`src/rtl/prog_loader_if.sv`:
```
// Byte-stream handshake between the host byte source (master) and the loader (slave).
interface prog_loader_if #(
  parameter int DATA_W = 8
);
  logic              in_valid;
  logic [DATA_W-1:0] in_data;
  logic              in_ready;

  modport master (output in_valid, output in_data, input in_ready);
  modport slave  (input in_valid, input in_data, output in_ready);
endinterface

```
`src/rtl/prog_loader.sv`:
```
// Program-memory loader: takes a length-prefixed, checksummed byte frame and writes the
// data bytes into program memory while holding the CPU in reset.
//
//   state  | meaning
//   -------+-----------------------------------------------------------
//   IDLE   | no session since reset, waiting for start
//   LEN_HI | expecting length high byte (low nibble = N[11:8])
//   LEN_LO | expecting length low byte (N[7:0])
//   DATA   | writing data bytes, remaining_q counts down to 1
//   CSUM   | expecting checksum byte
//   DONE   | frame sums to zero, CPU released
//   ERR    | frame checksum bad, CPU stays held
module prog_loader #(
  parameter int                 ADDR_W    = 12,
  parameter int                 DATA_W    = 8,
  parameter logic [ADDR_W-1:0]  BASE_ADDR = '0
) (
  input  logic              clk,
  input  logic              reset,
  input  logic              start_i,
  prog_loader_if.slave      in_if,
  output logic              mem_we_o,
  output logic [ADDR_W-1:0] mem_addr_o,
  output logic [DATA_W-1:0] mem_wdata_o,
  output logic              cpu_hold_o,
  output logic              done_o,
  output logic              error_o,
  output logic [ADDR_W-1:0] bytes_loaded_o
);

  typedef enum logic [2:0] {
    S_IDLE,
    S_LEN_HI,
    S_LEN_LO,
    S_DATA,
    S_CSUM,
    S_DONE,
    S_ERR
  } state_t;

  state_t            state_q;
  logic [3:0]        len_hi_q;
  logic [ADDR_W-1:0] remaining_q;
  logic [ADDR_W-1:0] bytes_loaded_q;
  logic [DATA_W-1:0] csum_q;
  logic              mem_we_q;
  logic [ADDR_W-1:0] mem_addr_q;
  logic [DATA_W-1:0] mem_wdata_q;
  logic              cpu_hold_q;
  logic              done_q;
  logic              error_q;

  logic              in_ready;
  logic              xfer;
  logic [DATA_W-1:0] csum_d;
  logic [ADDR_W-1:0] len_d;

  // Ready depends on state alone so the source may wait on it before raising valid.
  assign in_ready = (state_q == S_LEN_HI) || (state_q == S_LEN_LO) ||
                    (state_q == S_DATA)   || (state_q == S_CSUM);

  always_comb begin
    xfer   = in_if.in_valid & in_ready;
    csum_d = csum_q + in_if.in_data;
    len_d  = ADDR_W'({len_hi_q, in_if.in_data});
  end

  always_ff @(posedge clk or posedge reset) begin
    if (reset) begin
      state_q        <= S_IDLE;
      len_hi_q       <= '0;
      remaining_q    <= '0;
      bytes_loaded_q <= '0;
      csum_q         <= '0;
      mem_we_q       <= 1'b0;
      mem_addr_q     <= '0;
      mem_wdata_q    <= '0;
      cpu_hold_q     <= 1'b0;
      done_q         <= 1'b0;
      error_q        <= 1'b0;
    end else begin
      mem_we_q <= 1'b0;
      if (xfer) csum_q <= csum_d;

      case (state_q)
        S_IDLE, S_DONE, S_ERR: begin
          if (start_i) begin
            state_q        <= S_LEN_HI;
            csum_q         <= '0;
            bytes_loaded_q <= '0;
            done_q         <= 1'b0;
            error_q        <= 1'b0;
            cpu_hold_q     <= 1'b1;
          end
        end
        S_LEN_HI: begin
          if (xfer) begin
            len_hi_q <= in_if.in_data[3:0];
            state_q  <= S_LEN_LO;
          end
        end
        S_LEN_LO: begin
          if (xfer) begin
            remaining_q <= len_d;
            state_q     <= (len_d == '0) ? S_CSUM : S_DATA;
          end
        end
        S_DATA: begin
          if (xfer) begin
            mem_we_q       <= 1'b1;
            mem_addr_q     <= BASE_ADDR + bytes_loaded_q;
            mem_wdata_q    <= in_if.in_data;
            bytes_loaded_q <= bytes_loaded_q + 1'b1;
            remaining_q    <= remaining_q - 1'b1;
            if (remaining_q == ADDR_W'(1)) state_q <= S_CSUM;
          end
        end
        S_CSUM: begin
          if (xfer) begin
            if (csum_d == '0) begin
              done_q     <= 1'b1;
              cpu_hold_q <= 1'b0;
              state_q    <= S_DONE;
            end else begin
              error_q <= 1'b1;
              state_q <= S_ERR;
            end
          end
        end
        default: state_q <= S_IDLE;
      endcase
    end
  end

  assign in_if.in_ready = in_ready;
  assign mem_we_o       = mem_we_q;
  assign mem_addr_o     = mem_addr_q;
  assign mem_wdata_o    = mem_wdata_q;
  assign cpu_hold_o     = cpu_hold_q;
  assign done_o         = done_q;
  assign error_o        = error_q;
  assign bytes_loaded_o = bytes_loaded_q;

endmodule

```
`src/flat_wrapper.sv`:
```
// flat-port wrapper written by rule: the top's interface ports become plain ports
module prog_loader_flat 
#(
  parameter int                 ADDR_W    = 12,
  parameter int                 DATA_W    = 8,
  parameter logic [ADDR_W-1:0]  BASE_ADDR = '0
)
  (clk, reset, start_i, mem_we_o, mem_addr_o, mem_wdata_o, cpu_hold_o, done_o, error_o, bytes_loaded_o, in_if_in_valid, in_if_in_data, in_if_in_ready);
  prog_loader_if #(.DATA_W(DATA_W)) in_if_i ();
  input  logic clk;
  input  logic reset;
  input  logic start_i;
  output logic mem_we_o;
  output logic [ADDR_W-1:0] mem_addr_o;
  output logic [DATA_W-1:0] mem_wdata_o;
  output logic cpu_hold_o;
  output logic done_o;
  output logic error_o;
  output logic [ADDR_W-1:0] bytes_loaded_o;
  input wire logic [$bits(in_if_i.in_valid)-1:0] in_if_in_valid;
  input wire logic [$bits(in_if_i.in_data)-1:0] in_if_in_data;
  output wire logic [$bits(in_if_i.in_ready)-1:0] in_if_in_ready;
  assign in_if_i.in_valid = in_if_in_valid;
  assign in_if_i.in_data = in_if_in_data;
  assign in_if_in_ready = in_if_i.in_ready;
  prog_loader #(.ADDR_W(ADDR_W), .DATA_W(DATA_W), .BASE_ADDR(BASE_ADDR)) u_core (.clk(clk), .reset(reset), .start_i(start_i), .in_if(in_if_i), .mem_we_o(mem_we_o), .mem_addr_o(mem_addr_o), .mem_wdata_o(mem_wdata_o), .cpu_hold_o(cpu_hold_o), .done_o(done_o), .error_o(error_o), .bytes_loaded_o(bytes_loaded_o));
endmodule
```
`config.mk`:
```
export PLATFORM = ihp-sg13g2
export DESIGN_NAME = prog_loader_flat
export DESIGN_NICKNAME = d
export VERILOG_FILES = /design/src/rtl/prog_loader_if.sv /design/src/rtl/prog_loader.sv /design/src/flat_wrapper.sv
export SDC_FILE = /design/constraint.sdc
export NUM_CORES = 1
export LEC_CHECK = 0
export BUFFER_PORTS_ARGS = -buffer_cell sg13g2_buf_2
export CAP_MARGIN = 20
export CORE_UTILIZATION = 45
export CTS_CLUSTER_DIAMETER = 120
export DETAILED_ROUTE_END_ITERATION = 6
export PLACE_DENSITY_LB_ADDON = 0.12
export RECOVER_POWER = 100
export SLEW_MARGIN = 20
export SYNTH_ARGS = -nofsm -noshare
export SYNTH_HDL_FRONTEND = slang
export SYNTH_SLANG_ARGS = --single-unit
```
`constraint.sdc`:
```
create_clock -name clk -period 4.3 [get_ports clk]
set_input_delay 1.075 -clock clk [delete_from_list [all_inputs] [get_ports clk]]
set_output_delay 1.075 -clock clk [all_outputs]
set_load 0.05 [all_outputs]
```
======== Word level (Yosys, flattened, before mapping) ========
Index checks and enable logic that the tools add are counted.
storage, ports and cells
  register bits ........................... 63
  ROM bits ................................ 0
  memories ................................ 0
  bits of input ports ..................... 12
  bits in latches ......................... 0
  RAM bits ................................ 0
  output and inout port bits .............. 37
cells by class
  divide/modulo/power cells ............... 0
  multipliers ............................. 0
  reduce and logical (&&, ||, !) cells .... 17
  $lt $le $gt $ge ......................... 0
  eq/ne operators ......................... 15
  add/subtract/negate cells ............... 3
  muxes and demuxes ....................... 31
  shift operators ......................... 0
  bitwise operators ....................... 1
operators with widths
  operator                                                number
  two-way mux 12 bit                                      4
  case mux 12 bit (2 select lines)                        2
  two-way mux 8 bit                                       3
  two-way mux 3 bit                                       7
  case mux 3 bit (5 select lines)                         1
  adder 12 x 1 -> 12 bit (second input constant)          1
  equality test 12 x 1 -> 1 bit (second input constant)   1
  logical NOT 12 bit                                      1
  subtractor 12 x 1 -> 12 bit (second input constant)     1
  two-way mux 1 bit                                       10
  equality test 3 bit (second input constant)             3
  adder 8 bit                                             1
  logical NOT 8 bit                                       1
  inequality test 2 x 1 -> 1 bit (second input constant)  4
  inequality test 2 bit (second input constant)           4
  AND reduction 4 bit                                     2
  equality test 3 x 2 -> 1 bit (second input constant)    2
  case mux 1 bit (2 select lines)                         3
  AND reduction 3 bit                                     2
  AND reduction 6 bit                                     1
  nonzero test 2 bit                                      3
  AND reduction 2 bit                                     2
  equality test 3 x 1 -> 1 bit (second input constant)    1
  logical NOT 3 bit                                       1
  other kinds (4)                                         6

======== Logic depth before layout (Yosys ltp) ========
Gate-level depths: netlist of run 1.
  depth after elaboration ................. 8
  depth in mapped cells ................... 11
  depth with buffers taken out ............ 8

======== Least setup slack after synthesis of run 1 ========
Ideal clock, no wire load.
  kind .................................... in2reg
  start point ............................. in in_if_in_data[0]
  end point ............................... reg u_core.done_q, in the netlist u_core.done_o
  stages .................................. 8
  data arrival time ....................... 2.176 ns
  buffers on the path ..................... 1
  path slack .............................. 2.006 ns
  data required time ...................... 4.182 ns
  cells stage by stage .................... buf_8 > a22oi_1 > o21ai_1 > a21oi_1 > a22oi_1 > o21ai_1 > a221oi_1 > a21o_1
on the way
  cells in the longest elaborated chain, start to end .. 4
ends and longest elaborated chain
  item                             RTL line            text
  from (decl)                      flat_wrapper.sv:21  input wire logic [$bits(in_if_i.in_data)-1:0] in_if_in_data;
  adder 8 bit                      prog_loader.sv:64   csum_d = csum_q + in_if.in_data;
  logical NOT 8 bit                prog_loader.sv:120  if (csum_d == '0) begin
  inequality test 2 bit (no line)  --
  AND reduction 4 bit (no line)    --
  to (signal assigned)             prog_loader.sv:79   done_q <= 1'b0;
  to (signal assigned)             prog_loader.sv:91   done_q <= 1'b0;
  to (signal assigned)             prog_loader.sv:121  done_q <= 1'b1;
  to (decl)                        prog_loader.sv:50   logic done_q;
Every way passes these cells.
A chain may end at the register's enable or synchronous reset.

======== Worst setup path in the final report of run 1 ========
  start point ............................. reg u_core.state_q[0]
  end point ............................... out in_if_in_ready
on the way
  cells in the longest elaborated chain, start to end .. 4
  elaborated cells on any way between the ends .. 7
  classes of those cells .................. eq/ne (4); reduce/logical (3)
ends and longest elaborated chain
  item                                                                          RTL line            text
  from (decl)                                                                   prog_loader.sv:41   state_t state_q;
  from (signal assigned)                                                        prog_loader.sv:105  state_q <= (len_d == '0) ? S_CSUM : S_DATA;
  equality test 3 x 1 -> 1 bit or equality test 3 x 2 -> 1 bit (tied branches)  prog_loader.sv:59   assign in_ready = (state_q == S_LEN_HI) || (state_q == S_LEN_LO) ||
  logical OR 1 bit (2 in series)                                                prog_loader.sv:59
  logical OR 1 bit (*)                                                          prog_loader.sv:60   (state_q == S_DATA) || (state_q == S_CSUM);
  to (decl)                                                                     flat_wrapper.sv:22  output wire logic [$bits(in_if_i.in_ready)-1:0] in_if_in_ready;
Mark *: on every way between the ends. The rest lies on a longest branch, timed or not.

==> results of run 1 <==
-- routing by layer --
layer   part of all wire (%)  up-vias  routed length, um  track usage [%]
Metal4                   1.4        0                182                0
Metal3                    45       54               5603            11.80
Metal1                     -     1594                  -                -
Metal5                     0        -                  0                0
Metal2                    54     1439               6797            18.37
-- flip-flops by register name (all words and copies together), names as in the netlist --
name and count:
u_core.len_hi_q 4, u_core.state_q 3, u_core.csum_q 8, u_core.mem_addr_o 12
u_core.done_o 1, u_core.mem_wdata_o 8, u_core.mem_we_o 1, u_core.bytes_loaded_o 12
u_core.cpu_hold_o 1, u_core.remaining_q 12, u_core.error_o 1
-- power by group through the flow --
stage / Sequential, mW / Clock (mW) / Combinational (mW)
after floorplan: 1.24 / 0 / 0.478
after global placement: 1.16 / 0 / 0.750
after detailed placement: 1.17 / 0 / 0.756
after CTS: 1.16 / 0.457 / 0.759
after global routing: 1.18 / 0.481 / 0.816
final: 1.16 / 0.447 / 0.738
-- cell families after synthesis --
family | count (synthesis) | share of synthesized area [%]
AND/OR/NAND/NOR | 153 | 20.96
AO/OA/AOI/OAI | 93 | 14.27
flip-flops | 63 | 47.80
buffers and inverters | 40 | 5.002
multiplexers | 24 | 6.800
XOR/XNOR | 23 | 5.170
-- path summary, 6_finish.rpt --
path	to	slack [ps]	cells past startpoint
max in group asynchronous	u_core.len_hi_q[3]$_DFFE_PP0P_	2260	6
worst max-delay path	in_if_in_ready	1940	3
worst min-delay path	u_core.mem_wdata_o[6]$_DFFE_PP0P_	290	2
min in group asynchronous	u_core.bytes_loaded_o[0]$_DFFE_PP0P_	1010	2
worst max register to register	u_core.mem_wdata_o[0]$_DFFE_PP0P_	2310	8
worst min register to register	u_core.mem_wdata_o[6]$_DFFE_PP0P_	290	2
-- worst reg2reg max path: cells and delay by family, from the launching register on --
| kind | cells | stage delay (ps) |
|---|---|---|
| DFF | 1 | 180 |
| and+or+nand+nor | 3 | 660 |
| muxes | 1 | 230 |
| buffers and inverters | 4 | 790 |
-- final cells by class --
type,instances,area share (%)
clock buffers,17,5.428
clock inverters,1,0.07540
inverters,18,1.357
multi-input cells,293,42.17
flip-flops and latches,63,42.75
repair buffers,80,8.218
-- layout by cell type, fill, tap and decap left out --
cell type / instances
or2_2: 2
xnor2_1: 12
nand3_1: 22
a221oi_1: 5
and4_1: 2
buf_4: 1
nand2b_1: 8
and3_1: 1
mux2_2: 2
nand3b_1: 5
or3_1: 4
a21o_1: 8
buf_2: 7
a21oi_1: 30
and2_1: 17
nand2_1: 31
mux2_1: 22
buf_8: 16
o21ai_1: 38
nor4_1: 7
a22oi_1: 12
nor2b_1: 3
buf_1: 73
nand4_1: 7
or2_1: 2
inv_1: 19
nor3_1: 10
nor2_1: 32
xor2_1: 11
dfrbpq_1: 63
-- through the flow --
step                std cells  hold WS [ps]  total power [mW]
CTS                       472         290.5             2.375
global route              472         325.8             2.476
detailed placement        454         281.6             1.921
floorplan                 396         271.3             1.721
finish                    472         289.5             2.342
global placement          454         276.2             1.912
==> impl_results.md, run 1 <==
- Worst Setup End Kind: output pin
- HP Start: u_core.mem_wdata_o[6]$_DFFE_PP0P_
- Initial antenna violation count: 0
- CP max stage delay: 280 ps
- Most frequent cells after synthesis: 63 x dfrbpq_1, 38 x o21ai_1, 32 x nor2_1
- Layout Nets: between 400 and 500
- Slew HR: between 80% and 90%
- FF+latch count, synth: 63
- Chip Height: ~150 um
- Multi-input logic area: 3045 um^2
- Via density: 6.540
- Largest area contributor in the netlist: dfrbpq_1
- Cells along the critical path: nor2_1 > xnor2_1 > buf_1
- Rows: 31
- Longest Clk Path Bufs: 2
- Comb power frac: 31.5%
- Starting Density: 46.11%
- Setup violators final: 0
- Ant diodes: 0
- Tcrit/Tclk final: between 50% and 60%
- Seq pwr share: 49.4%
- WS Path Type: reg -> out
- Setup_tns: 0 ps
- GRT Total Usage: under 10%
- Critical Path Slowest Stage Cell: xnor2_1
- Clk network pwr share: 19.1%
- Via Count: 3087
- Leak pwr: 459.7 nW
- Slew Viols, Final: 0
- Root buf cell: buf_4
- Nature of the critical path startpoint: flip-flop
- CP Buf/Inv Count: 1
- Top delay family on crit path: XOR/XNOR gates
- CTS tree: done
- P_sw: 0.7450 mW
- Synth cell types: 32
- Synth warn: 1
- Mapped cell area: roughly 6500 um^2
- Max-fanout violation count: 1
- DR pass1 iterations: 4
- Switching share of power: 31.81%
- Clock sink count: 63
- Top-level I/O count: 49
- Fin crit period: between 2000 and 2500 ps
- P_int: 1.597 mW
- Post-DP Area: ~6900 um^2
- Mapped Cells: 396
- Pwr/cell area: 324.4 nW/um^2
- HP Class: reg -> reg
- Max_cap viols: 0
- ANT nets after route: 0
- Core area: 14010 um^2
- Share of post-route cells with drive strength above 1: 5.932%
- CP Data Required Time: 3220 ps
- Dpl hpwl: 9.503 mm
- Max VDD drop: 4.721 mV
- H-tree depth: 4
- Iter 0 DRT Violations: 212
- Reg area: 3086 um^2
- Die area: 23960 um^2
- Fin area: 7220 um^2
- Die extent in x: 154.8 um
- Avg WL per Cell: 26.66 um
- First-pass GRT wire length: 20.26 mm
- PnR worst setup slack: 1939 ps
- Unrepaired setup endpoints after global routing: no
- Setup WS pre-CTS: 1734 ps
- Placer congestion estimate: around 0.47
- Num CTS Buffers: 17
- Seq/Total Area, Yosys: 47.80%
- Failing checks: fanout limit
- Latest clock arrival within the worst-skew pair: approximately 330 ps
- Hold violation count in the final report: 0
- DRC Markers: 0
- IO buf count: 48
- Synthesized Nets: 408
- Top-area cell type share of the netlist area: 47.80%
- CTS resizes: 0
- Fill cells: 807
- Crit. Startpoint: u_core.state_q[0]$_DFFE_PP0P_
- CP Max Fanout: 7
- Util after Layout: 51.55%
- Most common cell in the netlist: dfrbpq_1
- Avg Inst Size Synth: about 16 um^2
- Largest cells by area after synthesis: dfrbpq_1 48%, mux2_1 6.2%, o21ai_1 5.3%, a21oi_1 4.2%, nor2_1 3.6%
- Routed WL: 12.58 mm
- Post-cts hold buffer count: 0
- Synth Flop Type: dfrbpq_1
- Setup bufs post-CTS: 0
- Layout Skew: just under 7 ps
- Status: complete, but fails checks
- Tap Count: 0
- Worst R2R Start: u_core.state_q[1]$_DFFE_PP0P_
- Grt ovf: 0
- Area growth, synth to finish: 11.80%
- Worst-Margin Slew: 446.6 ps
- Crit path DAT: between 1000 and 1500 ps
- Vias in the first global route: about 3100
- Achievable Freq: 0.4236 GHz
- CTS clock-pin slew for the worst setup and hold paths: 30 ps
- Largest net degree at the start of global routing: 17
Note: power is estimated with default switching activity, not from simulation.
==> run 2: changes to the inputs <==
Clock period 4.3 ns to 2 ns, I/O delays scaled along.
==> run 2 against run 1 <==
The flow still finishes with violations (fanout limit). Clock power up 110%. Hold slack got worse by 5.0 ps. Sequential share of layout area is 0.14 points lower. Power up 120%. Flip-flop and latch count stayed put. Core utilization increased by 0.17 points. Critical path type unchanged. Critical endpoint unchanged. Largest power group unchanged.
==> impl_results.md, run 2 (synthesized netlist as in run 1, its figures left out) <==
- Via density: ~6.6
- Hold violation count in the final report: 0
- Die extent in x: 154.8 um
- Via Count: 3106
- Reg2Reg Depth: 8
- Ant diodes: 0
- Fin crit period: about 1800 ps
- DRC Markers: 0
- Num CTS Buffers: 17
- CTS clock-pin slew for the worst setup and hold paths: around 30 ps
- HP Start: u_core.mem_wdata_o[6]$_DFFE_PP0P_
- H-tree depth: 4
- CP Max Fanout: 6
- Nature of the critical path startpoint: flip-flop
- Setup_tns: 0 ps
- Starting Density: 46.11%
- Post-Layout Cell Count: between 400 and 500
- Chip Height: 154.8 um
- Share of post-route cells with drive strength above 1: 6.962%
- Setup violators final: 0
- Longest Clk Path Bufs: 2
- Avg WL per Cell: 26.77 um
- WHS Endpoint: u_core.mem_wdata_o[6]$_DFFE_PP0P_
- Root buf cell: buf_4
- Worst-Margin Slew: 451.1 ps
- Iter 0 DRT Violations: 270
- Leak pwr: 454.8 nW
- Tot Pwr: 5.055 mW
- Routed WL: approximately 13 mm
- Hold Path Depth: 2
- ANT nets after route: 0
- Initial antenna violation count: 0
- DR pass1 iterations: 4
- Fin Hold WS: 284.6 ps
- Flop-to-flop setup slack: 330 ps
- Layout Nets: slightly below 500
- Core area: 14010 um^2
- Post-cts hold buffer count: 0
- WS Path Type: reg -> out
- Failing checks: fanout limit
- Max VDD drop: 10.04 mV
- Clock sink count: 63
- First-pass GRT wire length: 20.33 mm
- Crit path DAT: 1280 ps
- Worst Setup End Kind: output pin
- Most frequent cells in the layout: 70 x buf_1, 63 x dfrbpq_1, 38 x o21ai_1
- Layout Skew: 4.208 ps
- Tap Count: 0
- Pwr/cell area: between 600 and 700 nW/um^2
- Max_cap viols: 0
- Placer congestion estimate: 0.5032
- Achievable Freq: 0.5617 GHz
- CTS tree: done
- Setup bufs post-CTS: 0
- Slew Viols, Final: 0
- Status: complete, but fails checks
- Rows: 31
- Dpl hpwl: 9.613 mm
- Max-fanout violation count: 1
- Vias in the first global route: 3152
- Latest clock arrival within the worst-skew pair: 330 ps
- Unrepaired setup endpoints after global routing: no
- R2R Path End: u_core.bytes_loaded_o[5]$_DFFE_PP0P_
- Top-level I/O count: 49
- Die area: 23960 um^2
- IO buf count: 48
- Largest net degree at the start of global routing: 17
- HP Class: reg -> reg
- Inst Count DP: 456
- Commonest non-fill, non-tap cell in the layout: buf_1
- GRT Total Usage: under 10%
- Grt ovf: 0
- Area growth, synth to finish: 12.17%
- Slew HR: 82.01%
- Tcrit/Tclk final: 89.01%
- CTS resizes: 0
- CP Data Required Time: 1500 ps
- Worst R2R Start: u_core.state_q[1]$_DFFE_PP0P_
-- run 2: final cells by class --
cell class / count / area [um^2]
Sequential cell: 63 / 3086
Clock inverter: 1 / 5.443
Clock buffer: 17 / 391.9
Multi-Input combinational cell: 293 / 3045
Timing Repair Buffer: 82 / 616.9
Fill cell: 830 / 6762
Inverter: 18 / 97.98
-- run 2: worst max path at each step --
stage,slack (ps),cells after the start,endpoint,start
2_1_floorplan,190,1,u_core.bytes_loaded_o[0]$_DFFE_PP0P_,reset
3_3_place_gp,190,8,u_core.done_o$_DFFE_PP0P_,in_if_in_data[2]
3_5_place_dp,120,8,u_core.done_o$_DFFE_PP0P_,in_if_in_data[2]
4_1_cts,210,4,in_if_in_ready,u_core.state_q[1]$_DFFE_PP0P_
5_1_grt,90,4,in_if_in_ready,u_core.state_q[1]$_DFFE_PP0P_
6_report,220,4,in_if_in_ready,u_core.state_q[1]$_DFFE_PP0P_
-- run 2: per-stage QoR --
step                      setup slack [ps]  instance area [um^2]  util [%]
after global placement               193.2                  6935     49.51
after floorplan                      187.9                  6457         -
final                                219.7                  7243     51.72
after detailed placement             121.2                  6935     49.51
after CTS                            207.6                  7332     52.35
after global routing                 85.84                  7243     51.72
-- run 2: worst max-delay path, stage by stage, from the launching register on --
cell and delay [ps]:
dfrbpq_1 210, buf_1 120, nor2_1 180, xnor2_1 230, buf_2 210
-- run 2: layer usage --
metal	GRT usage, %	routed length, um
Metal5	0	0
Metal4	0.1143	253
Metal2	19.17	6816
Metal3	11.34	5617
-- run 2: report_power, final --
part | internal [mW] | switching, mW | total (mW)
clock | 0.603 | 0.347 | 0.950
combinational | 0.586 | 1.02 | 1.60
sequential | 2.25 | 0.251 | 2.50
==> run 3: changes to the inputs <==
Settings changed: CORE_ASPECT_RATIO set to 1.75.
==> run 3 against run 2 <==
The run still ends with fanout limit unresolved. Non-clock buffer count is 6 higher. Global-route usage increased by 0.28 points. Count of clock-buffer cells in the layout is the same. Critical path depth unchanged. Critical path type unchanged.
==> impl_results.md, run 3 (synthesized netlist as in run 1, its figures left out) <==
- Setup_tns: 0 ps
- Nature of the critical path startpoint: flip-flop
- Post-Layout Cell Count: 480
- Commonest non-fill, non-tap cell in the layout: buf_1
- Latest clock arrival within the worst-skew pair: about 300 ps
- Setup WS pre-CTS: about 37 ps
- PnR worst setup slack: 254.4 ps
- Max_cap viols: 0
- Largest net degree at the start of global routing: 17
- IO buf count: 48
- Worst-Margin Slew: roughly 490 ps
- Ant diodes: 0
- Starting Density: 46.17%
- CTS resizes: 0
- Critical Path Slowest Stage Cell: buf_1
- Multi-input logic area: 3045 um^2
- Max VDD drop: 8.975 mV
- Vias in the first global route: just over 3000
- Pwr/cell area: about 750 nW/um^2
- Unrepaired setup endpoints after global routing: no
- Util after Layout: 54.66%
- Avg WL per Cell: ~26 um
- Rows: 41
- Cells along the critical path: buf_1 > nor2_1 > xnor2_1 > buf_1
- Top-level I/O count: roughly 50
- Fin Hold WS: 292.8 ps
- Failing checks: fanout limit
- Crit path DAT: about 1300 ps
- Fill cells: 811
- Setup bufs post-CTS: 0
- Achievable Freq: ~0.57 GHz
- Grt ovf: 0
- Num CTS Buffers: 17
- Tcrit/Tclk final: 87.28%
- Fin area: roughly 7600 um^2
- ANT nets after route: 0
- Slew Viols, Final: 0
- Inst Count DP: 462
- Initial antenna violation count: 0
- Routed WL: ~13 mm
- CP max stage delay: around 250 ps
- Fin crit period: 1746 ps
- Core area: 13990 um^2
- Setup violators final: 0
- CTS clock-pin slew for the worst setup and hold paths: 30 ps
- Post-cts hold buffer count: 0
- Area growth, synth to finish: 18.38%
- Clock sink count: 63
- Max-fanout violation count: 1
- Share of post-route cells with drive strength above 1: under 10%
- CP Max Fanout: 8
- Die extent in x: 125.6 um
- GRT Total Usage: 7.704%
- CTS tree: done
- WS Path Type: reg -> out
- DRC Markers: 0
- Slew HR: between 80% and 90%
- Status: complete, but fails checks
- Tap Count: 0
- Iter 0 DRT Violations: 228
- Cell repeated most along the worst path: buf_1
- Tot Pwr: 5.736 mW
- Worst Setup End Kind: output pin
- Dpl hpwl: 9.957 mm
- HP Class: reg -> reg
- Layout Skew: 13.77 ps
- Chip Height: 193.5 um
- DR pass1 iterations: 4
- Placer congestion estimate: slightly below 0.5
- Die area: 24290 um^2
- Hold violation count in the final report: 0
- Via Count: between 3000 and 4000
- Longest Clk Path Bufs: 2
- CP Data Required Time: around 1500 ps
- Reg area: 3086 um^2
- Root buf cell: buf_8
- Via density: 6.500
- Leak pwr: 438.0 nW
- Most frequent cells in the layout: 76 x buf_1, 63 x dfrbpq_1, 38 x o21ai_1
- H-tree depth: 4
- First-pass GRT wire length: about 20 mm
- Post-DP Area: 6965 um^2
- Layout Nets: 493
-- run 3: cell count changes in the layout (fill, tap and decap cells not counted) --
cell    before  now
buf_1       70   76
buf_16       0   16
buf_4        1    0
buf_8       16    1
-- run 3: cell type report --
type                            instances  share of cell area, %
Multi-Input combinational cell        293                  39.83
Timing Repair Buffer                   88                  8.640
Clock buffer                           17                  9.803
Clock inverter                          1                0.07121
Sequential cell                        63                  40.37
Inverter                               18                  1.282
-- run 3: layer usage --
metal	routed length (um)	vias to the layer above	track usage [%]	part of all wire [%]
Metal5	20	-	0	0.16
Metal4	732	2	0.4932	5.8
Metal3	4662	86	9.500	37
Metal2	7263	1419	22.65	57
Metal1	-	1613	-	-
-- run 3: power by group --
part	internal, mW	switching (mW)
clock	1.20	0.444
combinational	0.595	1.02
sequential	2.25	0.227
total	4.04	1.69
-- run 3: final timing paths --
check	from	depth (start not counted)	slack, ps	to
max	u_core.state_q[1]$_DFFE_PP0P_	4	250	in_if_in_ready
min	u_core.mem_wdata_o[6]$_DFFE_PP0P_	2	290	u_core.mem_wdata_o[6]$_DFFE_PP0P_
min reg2reg	u_core.mem_wdata_o[6]$_DFFE_PP0P_	2	290	u_core.mem_wdata_o[6]$_DFFE_PP0P_
min in group asynchronous	reset	2	480	u_core.bytes_loaded_o[2]$_DFFE_PP0P_
max reg2reg	u_core.csum_q[1]$_DFF_PP0_	8	330	u_core.csum_q[7]$_DFF_PP0_
max in group asynchronous	reset	4	980	u_core.csum_q[4]$_DFF_PP0_
-- run 3: critical path: cells and delay by family (launching register included) --
| family | cells | cell delay [ps] |
|---|---|---|
| xor+xnor | 1 | 190 |
| buf+inv | 2 | 390 |
| flops | 1 | 170 |
| simple gates | 1 | 210 |
